$ cat config.mk
export PLATFORM = ihp-sg13g2
export DESIGN_NAME = anf_degree_scan_flat
export DESIGN_NICKNAME = d
export VERILOG_FILES = /design/src/rtl/anf_degree_scan_if.sv /design/src/rtl/anf_degree_scan.sv /design/src/flat_wrapper.sv
export SDC_FILE = /design/constraint.sdc
export NUM_CORES = 1
export LEC_CHECK = 0
export BUFFER_PORTS_ARGS = -buffer_cell sg13g2_buf_2
export CORE_MARGIN = 24
export CORE_UTILIZATION = 35
export CTS_CLUSTER_DIAMETER = 100
export DETAILED_ROUTE_END_ITERATION = 10
export HOLD_SLACK_MARGIN = 0.08
export PLACE_DENSITY = 0.56
export SYNTH_ARGS = -nofsm -noshare
export SYNTH_HDL_FRONTEND = slang
export SYNTH_SLANG_ARGS = --single-unit
$ cat constraint.sdc
create_clock -name clk -period 3.4 [get_ports clk]
set_input_delay 0 -clock clk [delete_from_list [all_inputs] [get_ports clk]]
set_output_delay 0 -clock clk [all_outputs]
set_load 0.03 [all_outputs]
$ cat src/rtl/anf_degree_scan_if.sv
// Handshake bundle between the Moebius transform output and the ANF degree scanner.
// The upstream transform side and the downstream result consumer are both modelled
// by the master modport; the scanner itself uses the slave modport.
interface anf_degree_scan_if #(
    parameter int N      = 256,
    parameter int LOG2_N = 8
) ();
    logic              in_valid;
    logic              in_ready;
    logic [0:N-1]      in_coeffs;
    logic              out_valid;
    logic              out_ready;
    logic [LOG2_N:0]   out_degree;
    logic [LOG2_N:0]   out_weight;
    logic              out_zero;

    modport master (
        output in_valid, in_coeffs, out_ready,
        input  in_ready, out_valid, out_degree, out_weight, out_zero
    );

    modport slave (
        input  in_valid, in_coeffs, out_ready,
        output in_ready, out_valid, out_degree, out_weight, out_zero
    );
endinterface

$ cat src/rtl/anf_degree_scan.sv
// Captures one ANF coefficient vector and scans it W coefficients per cycle,
// producing the algebraic degree (max popcount of any present monomial index),
// the monomial count and an all-zero flag. All outputs are flops so nothing
// downstream sees a combinational path from the handshake inputs.
module anf_degree_scan #(
    parameter int N      = 256,
    parameter int LOG2_N = 8,
    parameter int W      = 8
) (
    input  logic                  clk,
    input  logic                  rst_n,
    anf_degree_scan_if.slave      bus
);
    localparam int NCHUNK = N / W;
    localparam int CW     = (NCHUNK > 1) ? $clog2(NCHUNK) : 1;
    localparam logic [CW-1:0] LAST_CHUNK = CW'(NCHUNK - 1);

    typedef enum logic [1:0] {
        IDLE = 2'b00,
        SCAN = 2'b01,
        DONE = 2'b10
    } state_e;

    state_e            state_q, state_d;
    logic [0:N-1]      cap_q, cap_d;
    logic [CW-1:0]     cnt_q, cnt_d;
    logic [LOG2_N:0]   deg_acc_q, deg_acc_d;
    logic [LOG2_N:0]   wt_acc_q, wt_acc_d;
    logic [LOG2_N:0]   out_deg_q, out_deg_d;
    logic [LOG2_N:0]   out_wt_q, out_wt_d;
    logic              out_zero_q, out_zero_d;
    logic              out_valid_q, out_valid_d;
    logic              in_ready_q, in_ready_d;

    logic [LOG2_N:0]   chunk_deg_s;
    logic [LOG2_N:0]   chunk_wt_s;
    logic [LOG2_N-1:0] idx_s;
    logic              accept_s;

    // Number of variables in monomial idx, i.e. its degree.
    function automatic logic [LOG2_N:0] popcount(input logic [LOG2_N-1:0] v);
        logic [LOG2_N:0] s;
        s = '0;
        for (int k = 0; k < LOG2_N; k++) begin
            s = s + {{LOG2_N{1'b0}}, v[k]};
        end
        return s;
    endfunction

    // Degree and weight contribution of the chunk currently addressed by cnt_q.
    always_comb begin
        chunk_deg_s = '0;
        chunk_wt_s  = '0;
        idx_s       = '0;
        for (int j = 0; j < W; j++) begin
            idx_s = LOG2_N'(int'(cnt_q) * W + j);
            if (cap_q[idx_s]) begin
                chunk_wt_s = chunk_wt_s + (LOG2_N+1)'(1);
                if (popcount(idx_s) > chunk_deg_s) begin
                    chunk_deg_s = popcount(idx_s);
                end else begin
                    chunk_deg_s = chunk_deg_s;
                end
            end else begin
                chunk_wt_s = chunk_wt_s;
            end
        end
    end

    // in_ready_q is only high while idle, so it alone qualifies the accept.
    assign accept_s = bus.in_valid && in_ready_q && (state_q == IDLE);

    // Next-state, accumulator and result-register update logic.
    always_comb begin
        state_d    = state_q;
        cap_d      = cap_q;
        cnt_d      = cnt_q;
        deg_acc_d  = deg_acc_q;
        wt_acc_d   = wt_acc_q;
        out_deg_d  = out_deg_q;
        out_wt_d   = out_wt_q;
        out_zero_d = out_zero_q;
        case (state_q)
            IDLE: begin
                if (accept_s) begin
                    cap_d     = bus.in_coeffs;
                    cnt_d     = '0;
                    deg_acc_d = '0;
                    wt_acc_d  = '0;
                    state_d   = SCAN;
                end else begin
                    state_d   = IDLE;
                end
            end
            SCAN: begin
                deg_acc_d = (chunk_deg_s > deg_acc_q) ? chunk_deg_s : deg_acc_q;
                wt_acc_d  = wt_acc_q + chunk_wt_s;
                cnt_d     = cnt_q + CW'(1);
                if (cnt_q == LAST_CHUNK) begin
                    state_d    = DONE;
                    out_deg_d  = deg_acc_d;
                    out_wt_d   = wt_acc_d;
                    out_zero_d = (wt_acc_d == '0);
                end else begin
                    state_d    = SCAN;
                end
            end
            DONE: begin
                if (bus.out_ready) begin
                    state_d = IDLE;
                end else begin
                    state_d = DONE;
                end
            end
            default: begin
                state_d = IDLE;
            end
        endcase
        // Handshake flags follow the next state so they change on the same edge.
        in_ready_d  = (state_d == IDLE);
        out_valid_d = (state_d == DONE);
    end

    // FSM state register.
    always_ff @(posedge clk or negedge rst_n) begin
        if (!rst_n) begin
            state_q <= IDLE;
        end else begin
            state_q <= state_d;
        end
    end

    // Datapath and registered outputs; all cleared while reset is held.
    always_ff @(posedge clk or negedge rst_n) begin
        if (!rst_n) begin
            cap_q       <= '0;
            cnt_q       <= '0;
            deg_acc_q   <= '0;
            wt_acc_q    <= '0;
            out_deg_q   <= '0;
            out_wt_q    <= '0;
            out_zero_q  <= 1'b0;
            out_valid_q <= 1'b0;
            in_ready_q  <= 1'b0;
        end else begin
            cap_q       <= cap_d;
            cnt_q       <= cnt_d;
            deg_acc_q   <= deg_acc_d;
            wt_acc_q    <= wt_acc_d;
            out_deg_q   <= out_deg_d;
            out_wt_q    <= out_wt_d;
            out_zero_q  <= out_zero_d;
            out_valid_q <= out_valid_d;
            in_ready_q  <= in_ready_d;
        end
    end

    assign bus.in_ready   = in_ready_q;
    assign bus.out_valid  = out_valid_q;
    assign bus.out_degree = out_deg_q;
    assign bus.out_weight = out_wt_q;
    assign bus.out_zero   = out_zero_q;
endmodule
$ cat src/flat_wrapper.sv
// flat-port wrapper written by rule: the top's interface ports become plain ports
module anf_degree_scan_flat 
#(
    parameter int N      = 256,
    parameter int LOG2_N = 8,
    parameter int W      = 8
)
  (clk, rst_n, bus_in_valid, bus_in_coeffs, bus_out_ready, bus_in_ready, bus_out_valid, bus_out_degree, bus_out_weight, bus_out_zero);
  anf_degree_scan_if #(.N(N), .LOG2_N(LOG2_N)) bus_i ();
  input  logic clk;
  input  logic rst_n;
  input wire logic [$bits(bus_i.in_valid)-1:0] bus_in_valid;
  input wire logic [$bits(bus_i.in_coeffs)-1:0] bus_in_coeffs;
  input wire logic [$bits(bus_i.out_ready)-1:0] bus_out_ready;
  output wire logic [$bits(bus_i.in_ready)-1:0] bus_in_ready;
  output wire logic [$bits(bus_i.out_valid)-1:0] bus_out_valid;
  output wire logic [$bits(bus_i.out_degree)-1:0] bus_out_degree;
  output wire logic [$bits(bus_i.out_weight)-1:0] bus_out_weight;
  output wire logic [$bits(bus_i.out_zero)-1:0] bus_out_zero;
  assign bus_i.in_valid = bus_in_valid;
  assign bus_i.in_coeffs = bus_in_coeffs;
  assign bus_i.out_ready = bus_out_ready;
  assign bus_in_ready = bus_i.in_ready;
  assign bus_out_valid = bus_i.out_valid;
  assign bus_out_degree = bus_i.out_degree;
  assign bus_out_weight = bus_i.out_weight;
  assign bus_out_zero = bus_i.out_zero;
  anf_degree_scan #(.N(N), .LOG2_N(LOG2_N), .W(W)) u_core (.clk(clk), .rst_n(rst_n), .bus(bus_i));
endmodule
==> run_results.csv, run 1 <==
group,metric,value,unit
die,nWellTaps,0,
global_route,track_usage,0.08114,
final_layout,final_common_cell,"mux2_1",
logic_synthesis,ys_ff_latch,301,
pwr,switching_share,0.2821,
final_layout,seq_area,0.01475,sq mm
placement,gp_congestion,0.5711,
logic_synthesis,syn-num-nets,1375,
sta,finalHoldViolations,0,
min_path,min_from,"bus_out_ready",
sta,worstMarginPinSlew,0.3551,ns
sta,drv_fanout,0,
sta,setup_viol,0,
logic_synthesis,syn_avg_cell_area,24.09,sq um
worst_setup_path,worstSetupStartpointType,"flip-flop",
die,die_h,325.0,um
pwr,total_power,17.08,mW
die,start_util,0.3563,
routing,metal3_length,31660,um
final_layout,final_layout_size_suffix_gt1_frac,0.2107,
final_layout,layout.nets,2038,
worst_setup_path,crit_path_end_kind,"flip-flop",
pwr,power.share.clock,0.176,
routing,wl_metal4,1140,um
final_layout,num_antenna_cells,0,
global_route,grt-ovfl-total,0,
routing,avgViaCountPerCell,6.094,
worst_setup_path,path_max_fanout,8,
routing,drc,0,
sta,fin_crit_sh,0.9124,
pwr,power_frac_seq,0.449,
worst_setup_path,crit_start,"u_core.cnt_q[2]",
global_route,antenna_found_initial,0,
worst_setup_path,arrival,3.29,ns
logic_synthesis,synth_top_area_cell,"dfrbpq_1",
cts,path_clk_slew,0.03,ns
die,die_x,325.0,um
die,io-pin-count,281,
cts,clock_latency,0.32,ns
final_layout,final_cell_mix,"mux2_1 (322), dfrbpq_1 (301), buf_2 (294)",
logic_synthesis,yosys-top-cells-area,"dfrbpq_1 (55%), mux2_1 (22%), mux4_1 (6.5%)",
min_path,hp-class,"input pin to flip-flop",
pwr,power.density,475.2,mW/mm^2
placement,io_buffers,280,
sta,slew_viol_final,0,
sta,min_period,3.102,ns
global_route,grt_pass1_wl,96780,um
logic_synthesis,synth_cells,1115,
pwr,switchingPower,4.817,mW
sta,fmax,322.3,MHz
worst_setup_path,required,3.59,ns
routing,post_drt_wl_per_cell,37.43,um
outcome,status,"complete, no violations",
cts,htree_levels,3,
logic_synthesis,yosysSeqAreaShare,0.5490,
pwr,intPower,12.26,mW
logic_synthesis,syn-cell-area,0.02686,sq mm
sta,fin_worst_skew,0.006322,ns
routing,drtIter0Drc,510,
cts,cts_made_buffers,48,
flow_run,max_cap_viol_count,0,
sta,slew_headroom,0.8584,
routing,route.vias.total,10848,
cts,cts_root_buf,"buf_8",
routing,wl_metal2,33820,um
logic_synthesis,synth_warnings,1,
pwr,power.leakage,2794,nW
die,die_area,0.1056,sq mm
cts,clk_path_buf_depth,3,
sta,rsz0062_at_grt,"false",
logic_synthesis,synthDistinctLibCells,39,
routing,totalWireLength,66620,um
sta,setup-tns-final,0,ns
worst_setup_path,timing.rr.start,"u_core.cnt_q[2]",
final_layout,syn_to_final_growth,33.79,%
die,fp-row-count,72,
die,core-area,0.07538,sq mm
routing,first_pass_iters,4,
final_layout,n_fill_cell,4070,
routing,ant_nets,0,
worst_setup_path,timing_worst_setup_path_type,"flip-flop to flip-flop",
placement,hpwl,51120,um
pwr,p_comb_frac,0.375,
cts,cts.sinks,301,
pwr,peakVddDrop,19.77,mV
logic_synthesis,synth_flop_cell,"dfrbpq_1",
cts,cts_tree,"done",
final_layout,multiInputGateArea,0.01105,sq mm
global_route,grt_max_degree,9,
logic_synthesis,synth_top_area_frac,0.5490,
global_route,grt_pass1_vias,12317,
[cells by family after synthesis]
| kind of cell | count (synthesis) | share of synthesized area |
|---|---|---|
| muxes | 369 | 0.2835 |
| DFF | 301 | 0.5490 |
| and+or+nand+nor | 221 | 0.07647 |
| AOI/OAI and AO/OA | 107 | 0.03856 |
| buffers and inverters | 94 | 0.04006 |
| xor gates and xnor gates | 23 | 0.01243 |
[power groups by stage]
stage / combinational (mW) / clock, mW / sequential, mW
floorplan: 5.05 / 0 / 7.47
global placement: 6.12 / 0 / 7.73
detailed placement: 6.20 / 0 / 7.72
CTS: 6.41 / 3.04 / 7.69
global route: 7.03 / 3.16 / 7.81
finish: 6.40 / 3.01 / 7.67
[cell type report]
cell class                 instances  area share
sequential                       301      0.4103
multi-input combinational        720      0.3075
timing repair buffer             691      0.2215
clock buffer                      50     0.05766
inverter                          16    0.002524
clock inverter                     2   0.0005049
[registers in the layout, indices dropped and copies added (netlist names)]
signal / flops
u_core.cap_q: 256
u_core.bus.out_degree: 9
u_core.bus.out_weight: 9
u_core.deg_acc_q: 9
u_core.wt_acc_q: 9
u_core.cnt_q: 5
u_core.bus.in_ready: 1
u_core.bus.out_valid: 1
u_core.bus.out_zero: 1
u_core.state_q: 1
[final timing paths]
| check | to | slack, ns | cells past startpoint |
|---|---|---|---|
| max reg2reg | u_core.bus.out_zero | 0.30 | 16 |
| min in group asynchronous | u_core.cap_q[245] | 0.31 | 2 |
| min reg2reg | u_core.bus.out_degree[1] | 0.28 | 2 |
| min | u_core.bus.out_valid | 0.22 | 3 |
| max | u_core.bus.out_zero | 0.30 | 16 |
| max in group asynchronous | u_core.cap_q[1] | 1.95 | 7 |
[cells in the mapped netlist (13+ instances only)]
cell type / count
mux2_1: 322
dfrbpq_1: 301
o21ai_1: 67
nor2_1: 60
buf_1: 47
mux4_1: 46
nand2_1: 45
a21oi_1: 22
xnor2_1: 21
nor2b_1: 17
nor3_1: 16
inv_1: 14
nand2b_1: 14
and2_1: 13
[worst max-delay path, cell delays in order, from the launching register on]
cell and delay, ns:
dfrbpq_1 0.31, buf_2 0.21, buf_2 0.17, mux2_1 0.21
o21ai_1 0.13, nor4_2 0.08, or4_1 0.31, xnor2_1 0.17
and2_1 0.10, mux2_2 0.14, a221oi_1 0.18, xnor2_1 0.20
o21ai_1 0.21, xor2_1 0.16, xnor2_1 0.15, nand4_1 0.15
o21ai_1 0.11
[per-stage QoR]
step / cells / hold WS, ns / setup WS (ns) / cell area [sq um] / utilization
after floorplan: 1115 / 0.09701 / 0.8288 / 26860 / -
final: 1780 / 0.2210 / 0.2977 / 35940 / 0.4767
after detailed placement: 1465 / 0.1739 / 0.2297 / 29570 / 0.3924
after global routing: 1780 / 0.1845 / 0.01260 / 35940 / 0.4767
after CTS: 1776 / 0.1767 / 0.2188 / 35890 / 0.4762
after global placement: 1465 / 0.1679 / 0.2555 / 29570 / 0.3924
[routing by layer]
metal   vias up  part of all wire  global-route usage
Metal1     5654                 -                   -
Metal2     5045              0.51              0.1869
Metal3      149              0.48              0.1411
Metal4        0             0.017           0.0006754
Metal5        -                 0                   0
[what timing repair did]
action,CTS,global route
setup buffers,0,4
hold buffers,259,0
gates resized for setup,0,2
setup endpoints to repair,0,4
endpoints found under the hold margin,267,0
No activity file was read; power rests on OpenSTA's default activity.
==> inputs of run 2 (changes only) <==
--- a/config.mk
+++ b/config.mk
@@ -11,7 +11,7 @@
 export CTS_CLUSTER_DIAMETER = 100
 export DETAILED_ROUTE_END_ITERATION = 10
 export HOLD_SLACK_MARGIN = 0.08
-export PLACE_DENSITY = 0.56
+export PLACE_DENSITY_LB_ADDON = 0.2
 export SYNTH_ARGS = -nofsm -noshare
 export SYNTH_HDL_FRONTEND = slang
 export SYNTH_SLANG_ARGS = --single-unit
==> constraint.sdc (replaced) <==
create_clock -name clk -period 3.8 [get_ports clk]
set_input_delay 0 -clock clk [delete_from_list [all_inputs] [get_ports clk]]
set_output_delay 0 -clock clk [all_outputs]
set_load 0.03 [all_outputs]
==> run 2 against run 1 <==
Against the previous run:
- critical path depth is 1 higher
- core utilization is 0.24 points lower
- cell area is 0.51% lower
- sequential power is 11% lower
- largest cell class unchanged
==> run_results.csv, run 2 (synthesis gave the netlist of run 1 again) <==
group,metric,value,unit
routing,ant_nets,0,
sta,rsz0062_at_grt,"false",
cts,clock_latency,0.33,ns
worst_setup_path,crit_start,"u_core.cnt_q[0]",
pwr,p_comb_frac,0.375,
worst_setup_path,path_max_fanout,8,
worst_setup_path,cp.depth,17,
sta,worstMarginPinSlew,0.4766,ns
global_route,grt_pass1_wl,97420,um
worst_setup_path,slowest_stage,"or4_1",
pwr,power.share.clock,0.174,
global_route,grt_max_degree,9,
worst_setup_path,timing.rr.start,"u_core.cnt_q[0]",
final_layout,n_fill_cell,4086,
cts,cts_root_buf,"buf_8",
pwr,power.density,425.3,mW/mm^2
sta,layout_setup_ws,0.5462,ns
sta,min_period,3.254,ns
worst_setup_path,ff2ff_path_depth,17,
sta,drv_fanout,0,
worst_setup_path,critPathCapture,"u_core.bus.out_zero",
cts,postCtsSetupRepairBufs,0,
final_layout,layout.nets,2027,
placement,post_dp_cell_area,0.02950,sq mm
placement,io_buffers,280,
cts,htree_levels,3,
die,die_area,0.1056,sq mm
cts,path_clk_slew,0.03,ns
worst_setup_path,max_stage_delay,0.28,ns
routing,post_drt_wl_per_cell,38.24,um
worst_setup_path,path_cells,"buf_8, buf_2, buf_2, mux2_1, nor3_1, nor4_2, or4_1, xnor2_1, xnor2_1, mux2_2, a221oi_1, xnor2_1, o21ai_1, xor2_1, xnor2_1, nand4_1, o21ai_1",
sta,slew_headroom,0.8099,
worst_setup_path,required,3.99,ns
sta,fin_worst_skew,0.01437,ns
final_layout,largest-register,"u_core.cap_q",
worst_setup_path,reg2reg_slack,0.55,ns
placement,gp_congestion,0.5609,
placement,hpwl,51780,um
cts,cts-resized-gates,0,
global_route,antenna_found_initial,0,
sta,fin_crit_sh,0.8563,
global_route,track_usage,0.08174,
final_layout,final_cell_mix,"mux2_1 (322), dfrbpq_1 (301), buf_2 (295)",
pwr,switching_share,0.2836,
routing,drc,0,
cts,cts_tree,"done",
pwr,intPower,10.89,mW
die,core-area,0.07538,sq mm
min_path,hp-class,"input pin to async pin",
cts,cts_made_buffers,47,
sta,setup-tns-final,0,ns
cts,cts.sinks,301,
die,io-pin-count,281,
sta,setup_viol,0,
routing,totalWireLength,67690,um
routing,first_pass_iters,4,
final_layout,syn_to_final_growth,33.11,%
die,die_x,325.0,um
pwr,switchingPower,4.312,mW
worst_setup_path,arrival,3.45,ns
final_layout,num_antenna_cells,0,
final_layout,stdcell_area,0.03575,sq mm
die,nWellTaps,0,
sta,fmax,307.3,MHz
final_layout,final_common_cell,"mux2_1",
pwr,power.leakage,2802,nW
worst_setup_path,crit_family,"XOR/XNOR gates",
flow_run,max_cap_viol_count,0,
final_layout,multiInputGateArea,0.01104,sq mm
routing,drtIter0Drc,562,
die,die_h,325.0,um
worst_setup_path,rr_endpoint,"u_core.bus.out_zero",
cts,clk_path_buf_depth,3,
die,fp-row-count,72,
sta,slew_viol_final,0,
placement,pre_cts_slack,0.5460,ns
final_layout,largest_reg_flops,256,
routing,route.vias.total,10969,
worst_setup_path,worst_path_most_repeated_cell,"xnor2_1",
worst_setup_path,crit_path_end_kind,"flip-flop",
routing,avgViaCountPerCell,6.197,
worst_setup_path,worstSetupStartpointType,"flip-flop",
final_layout,seq_area,0.01475,sq mm
pwr,power_frac_seq,0.451,
global_route,grt_pass1_vias,12275,
worst_setup_path,critPathBufInv,3,
pwr,peakVddDrop,13.85,mV
global_route,grt-ovfl-total,0,
outcome,status,"complete, no violations",
sta,finalHoldViolations,0,
worst_setup_path,timing_worst_setup_path_type,"flip-flop to flip-flop",
sta,whs,0.1701,ns
die,start_util,0.3563,
final_layout,final_layout_size_suffix_gt1_frac,0.2073,
-- run 2: repair_timing --
item	CTS	global route
hold buffers	258	0
hold endpoints to repair	259	0
setup endpoints to repair	0	0
-- run 2: worst min path at each step --
stage | slack (ns) | cells after the start | to | startpoint
finish | 0.17 | 2 | u_core.wt_acc_q[0] | rst_n
global route | 0.17 | 3 | u_core.cap_q[6] | bus_in_coeffs[249]
CTS | 0.18 | 2 | u_core.cap_q[225] | rst_n
detailed placement | 0.17 | 2 | u_core.bus.out_valid | bus_out_ready
global placement | 0.17 | 2 | u_core.bus.out_valid | bus_out_ready
floorplan | 0.1 | 0 | u_core.bus.in_ready | rst_n
-- run 2: layout make-up --
cell class	instances	area share
flip-flops and latches	301	0.4124
inverters	16	0.002537
multi-input cells	720	0.3088
repair buffers	681	0.2191
clock inverters	3	0.0004567
clock buffers	49	0.05669
-- run 2: power groups by stage --
stage,combinational (mW),sequential (mW),clock [mW]
2_1_floorplan,4.52,6.68,0
3_3_place_gp,5.48,6.91,0
3_5_place_dp,5.55,6.90,0
4_1_cts,5.73,6.87,2.66
5_1_grt,6.27,6.98,2.78
6_report,5.71,6.86,2.64
-- run 2: metal layers --
layer   global-route usage  vias to the layer above  routed length (um)
Metal2              0.1925                     5199               35100
Metal4           0.0002781                        2                 906
Metal5                   0                        -                   2
Metal1                   -                     5628                   -
Metal3              0.1391                      140               31690
-- run 2: stage by stage --
| stage | power [mW] | std cells | util |
|---|---|---|---|
| 3_5_place_dp | 12.45 | 1460 | 0.3913 |
| 2_1_floorplan | 11.20 | 1115 | - |
| 3_3_place_gp | 12.39 | 1460 | 0.3913 |
| 4_1_cts | 15.26 | 1770 | 0.4743 |
| 5_1_grt | 16.03 | 1770 | 0.4743 |
| 6_report | 15.20 | 1770 | 0.4743 |
==> inputs of run 3 (changes only) <==
--- a/config.mk
+++ b/config.mk
@@ -5,11 +5,10 @@
 export SDC_FILE = /design/constraint.sdc
 export NUM_CORES = 1
 export LEC_CHECK = 0
-export BUFFER_PORTS_ARGS = -buffer_cell sg13g2_buf_2
 export CORE_MARGIN = 24
 export CORE_UTILIZATION = 35
-export CTS_CLUSTER_DIAMETER = 100
 export DETAILED_ROUTE_END_ITERATION = 10
+export DONT_BUFFER_PORTS = 1
 export HOLD_SLACK_MARGIN = 0.08
 export PLACE_DENSITY_LB_ADDON = 0.2
 export SYNTH_ARGS = -nofsm -noshare
==> run 3 against run 2 <==
Against the previous run:
- the flow now finishes with violations (negative hold slack, max-fanout violations)
- worst hold slack worse by 0.29 ns
- non-clock buffer count down 329
- first-iteration DRC count down 20%
- global-route usage down 0.47 points
==> run_results.csv, run 3 (synthesis gave the netlist of run 1 again) <==
group,metric,value,unit
outcome,status,"finished with violations",
outcome,violations,"negative hold slack, max-fanout violations",
worst_setup_path,arrival,3.47,ns
routing,first_pass_iters,4,
worst_setup_path,slowest_stage,"dfrbpq_1",
placement,post_dp_cell_area,0.02658,sq mm
sta,slew_viol_final,0,
final_layout,seq_area,0.01475,sq mm
worst_setup_path,max_stage_delay,0.34,ns
sta,fin_worst_skew,0.01272,ns
sta,fmax,305.2,MHz
sta,rsz0062_at_grt,"false",
global_route,antenna_found_initial,0,
worst_setup_path,required,4.00,ns
sta,slew_headroom,0.8242,
die,die_x,325.0,um
worst_setup_path,timing_worst_setup_path_type,"flip-flop to flip-flop",
worst_setup_path,worstSetupStartpointType,"flip-flop",
global_route,track_usage,0.07708,
cts,htree_levels,3,
final_layout,n_fill_cell,4185,
die,core-area,0.07538,sq mm
die,nWellTaps,0,
cts,path_clk_slew,0.03,ns
cts,clk_path_buf_depth,3,
routing,route.vias.total,9624,
final_layout,stdcell_area,0.03287,sq mm
die,die_h,325.0,um
die,fp-row-count,72,
sta,min_period,3.276,ns
die,start_util,0.3563,
routing,ant_nets,0,
worst_setup_path,path_cells,"buf_1, buf_2, mux4_1, mux4_1, mux2_1, or2_1, or2_1, nor3_1, o21ai_1, o21ai_1, a21oi_1, o21ai_1, nand3_1, a21oi_1, mux2_1, o21ai_1",
final_layout,final_common_cell,"mux2_1",
final_layout,syn_to_final_growth,22.39,%
final_layout,largest-register,"u_core.cap_q",
cts,cts_tree,"done",
cts,clock_latency,0.33,ns
placement,pre_cts_slack,0.5216,ns
worst_setup_path,path_max_fanout,8,
min_path,hp-class,"input pin to async pin",
sta,finalHoldViolations,101,
cts,cts_root_buf,"buf_8",
sta,fin_crit_sh,0.8622,
routing,totalWireLength,63730,um
die,die_area,0.1056,sq mm
sta,setup_viol,0,
sta,drv_fanout,1,
final_layout,layout.nets,1698,
final_layout,multiInputGateArea,0.01104,sq mm
worst_setup_path,crit_path_end_kind,"flip-flop",
final_layout,final_cell_mix,"mux2_1 (322), dfrbpq_1 (301), dlygate4sd3_1 (260)",
routing,post_drt_wl_per_cell,44.29,um
final_layout,num_antenna_cells,0,
final_layout,final_layout_size_suffix_gt1_frac,0.05559,
worst_setup_path,worst_path_most_repeated_cell,"o21ai_1",
cts,cts_made_buffers,47,
placement,io_buffers,0,
cts,cts.sinks,301,
sta,whs,-0.1161,ns
routing,avgViaCountPerCell,6.688,
placement,gp_congestion,0.5638,
die,io-pin-count,281,
routing,drtIter0Drc,447,
sta,worstMarginPinSlew,0.4408,ns
cts,cts-resized-gates,0,
global_route,grt_pass1_vias,10916,
sta,layout_setup_ws,0.5235,ns
global_route,grt-ovfl-total,0,
global_route,grt_max_degree,302,
final_layout,largest_reg_flops,256,
flow_run,max_cap_viol_count,0,
sta,setup-tns-final,0,ns
routing,drc,0,
final_layout,fin_util,0.4361,
global_route,grt_pass1_wl,91070,um
placement,hpwl,47850,um
## run 3: changes by cell type in the layout (fill, tap and decap cells not counted), sizes merged
cell and change:
inv -3, buf -330, dlygate4sd3 +2
## run 3: cell type report
| type | instances | share of cell area |
|---|---|---|
| clock buffer | 50 | 0.06237 |
| inverter | 16 | 0.002760 |
| sequential | 301 | 0.4486 |
| multi-input combinational | 720 | 0.3358 |
| timing repair buffer | 352 | 0.1505 |
## run 3: timing repair
item | 4_1_cts | 5_1_grt
endpoints found under the hold margin | 279 | 32
hold buffers | 237 | 23
endpoints found under the setup margin | 0 | 0
setup buffers | 0 | 0
## run 3: per-stage QoR
step / cells / hold WS [ns]
CTS: 1416 / -0.2184
global route: 1439 / 0.09765
detailed placement: 1129 / 0.1024
floorplan: 1115 / 0.09701
finish: 1439 / -0.1161
global placement: 1129 / 0.1053
## run 3: worst max-delay path: cells and delay by family (launching register included)
family,cells,cell delay [ns]
compound gates,6,0.78
buf+inv,2,0.54
flops,1,0.34
mux,4,0.89
simple gates,4,0.57
## run 3: path summary, 6_finish.rpt
check / slack [ns] / cells after the start / end / start
max: 0.52 / 16 / u_core.bus.out_degree[0] / u_core.cnt_q[3]
min: -0.12 / 0 / u_core.cap_q[216] / rst_n
max reg2reg: 0.52 / 16 / u_core.bus.out_degree[0] / u_core.cnt_q[3]
min reg2reg: 0.29 / 1 / u_core.deg_acc_q[7] / u_core.deg_acc_q[7]
max in group asynchronous: 3.25 / 1 / u_core.cap_q[253] / rst_n
min in group clk: 0.09 / 4 / u_core.wt_acc_q[6] / bus_in_valid
## run 3: routing by layer
metal,GRT usage,vias up,routed length [um]
Metal1,-,4966,-
Metal5,0,-,39
Metal2,0.1771,4571,32820
Metal4,0,4,407
Metal3,0.1349,83,30460
Power of run 3 is left out: the tool's default activity adds up to more than one toggle a clock period on the data nets, which glitch-free logic cannot reach.
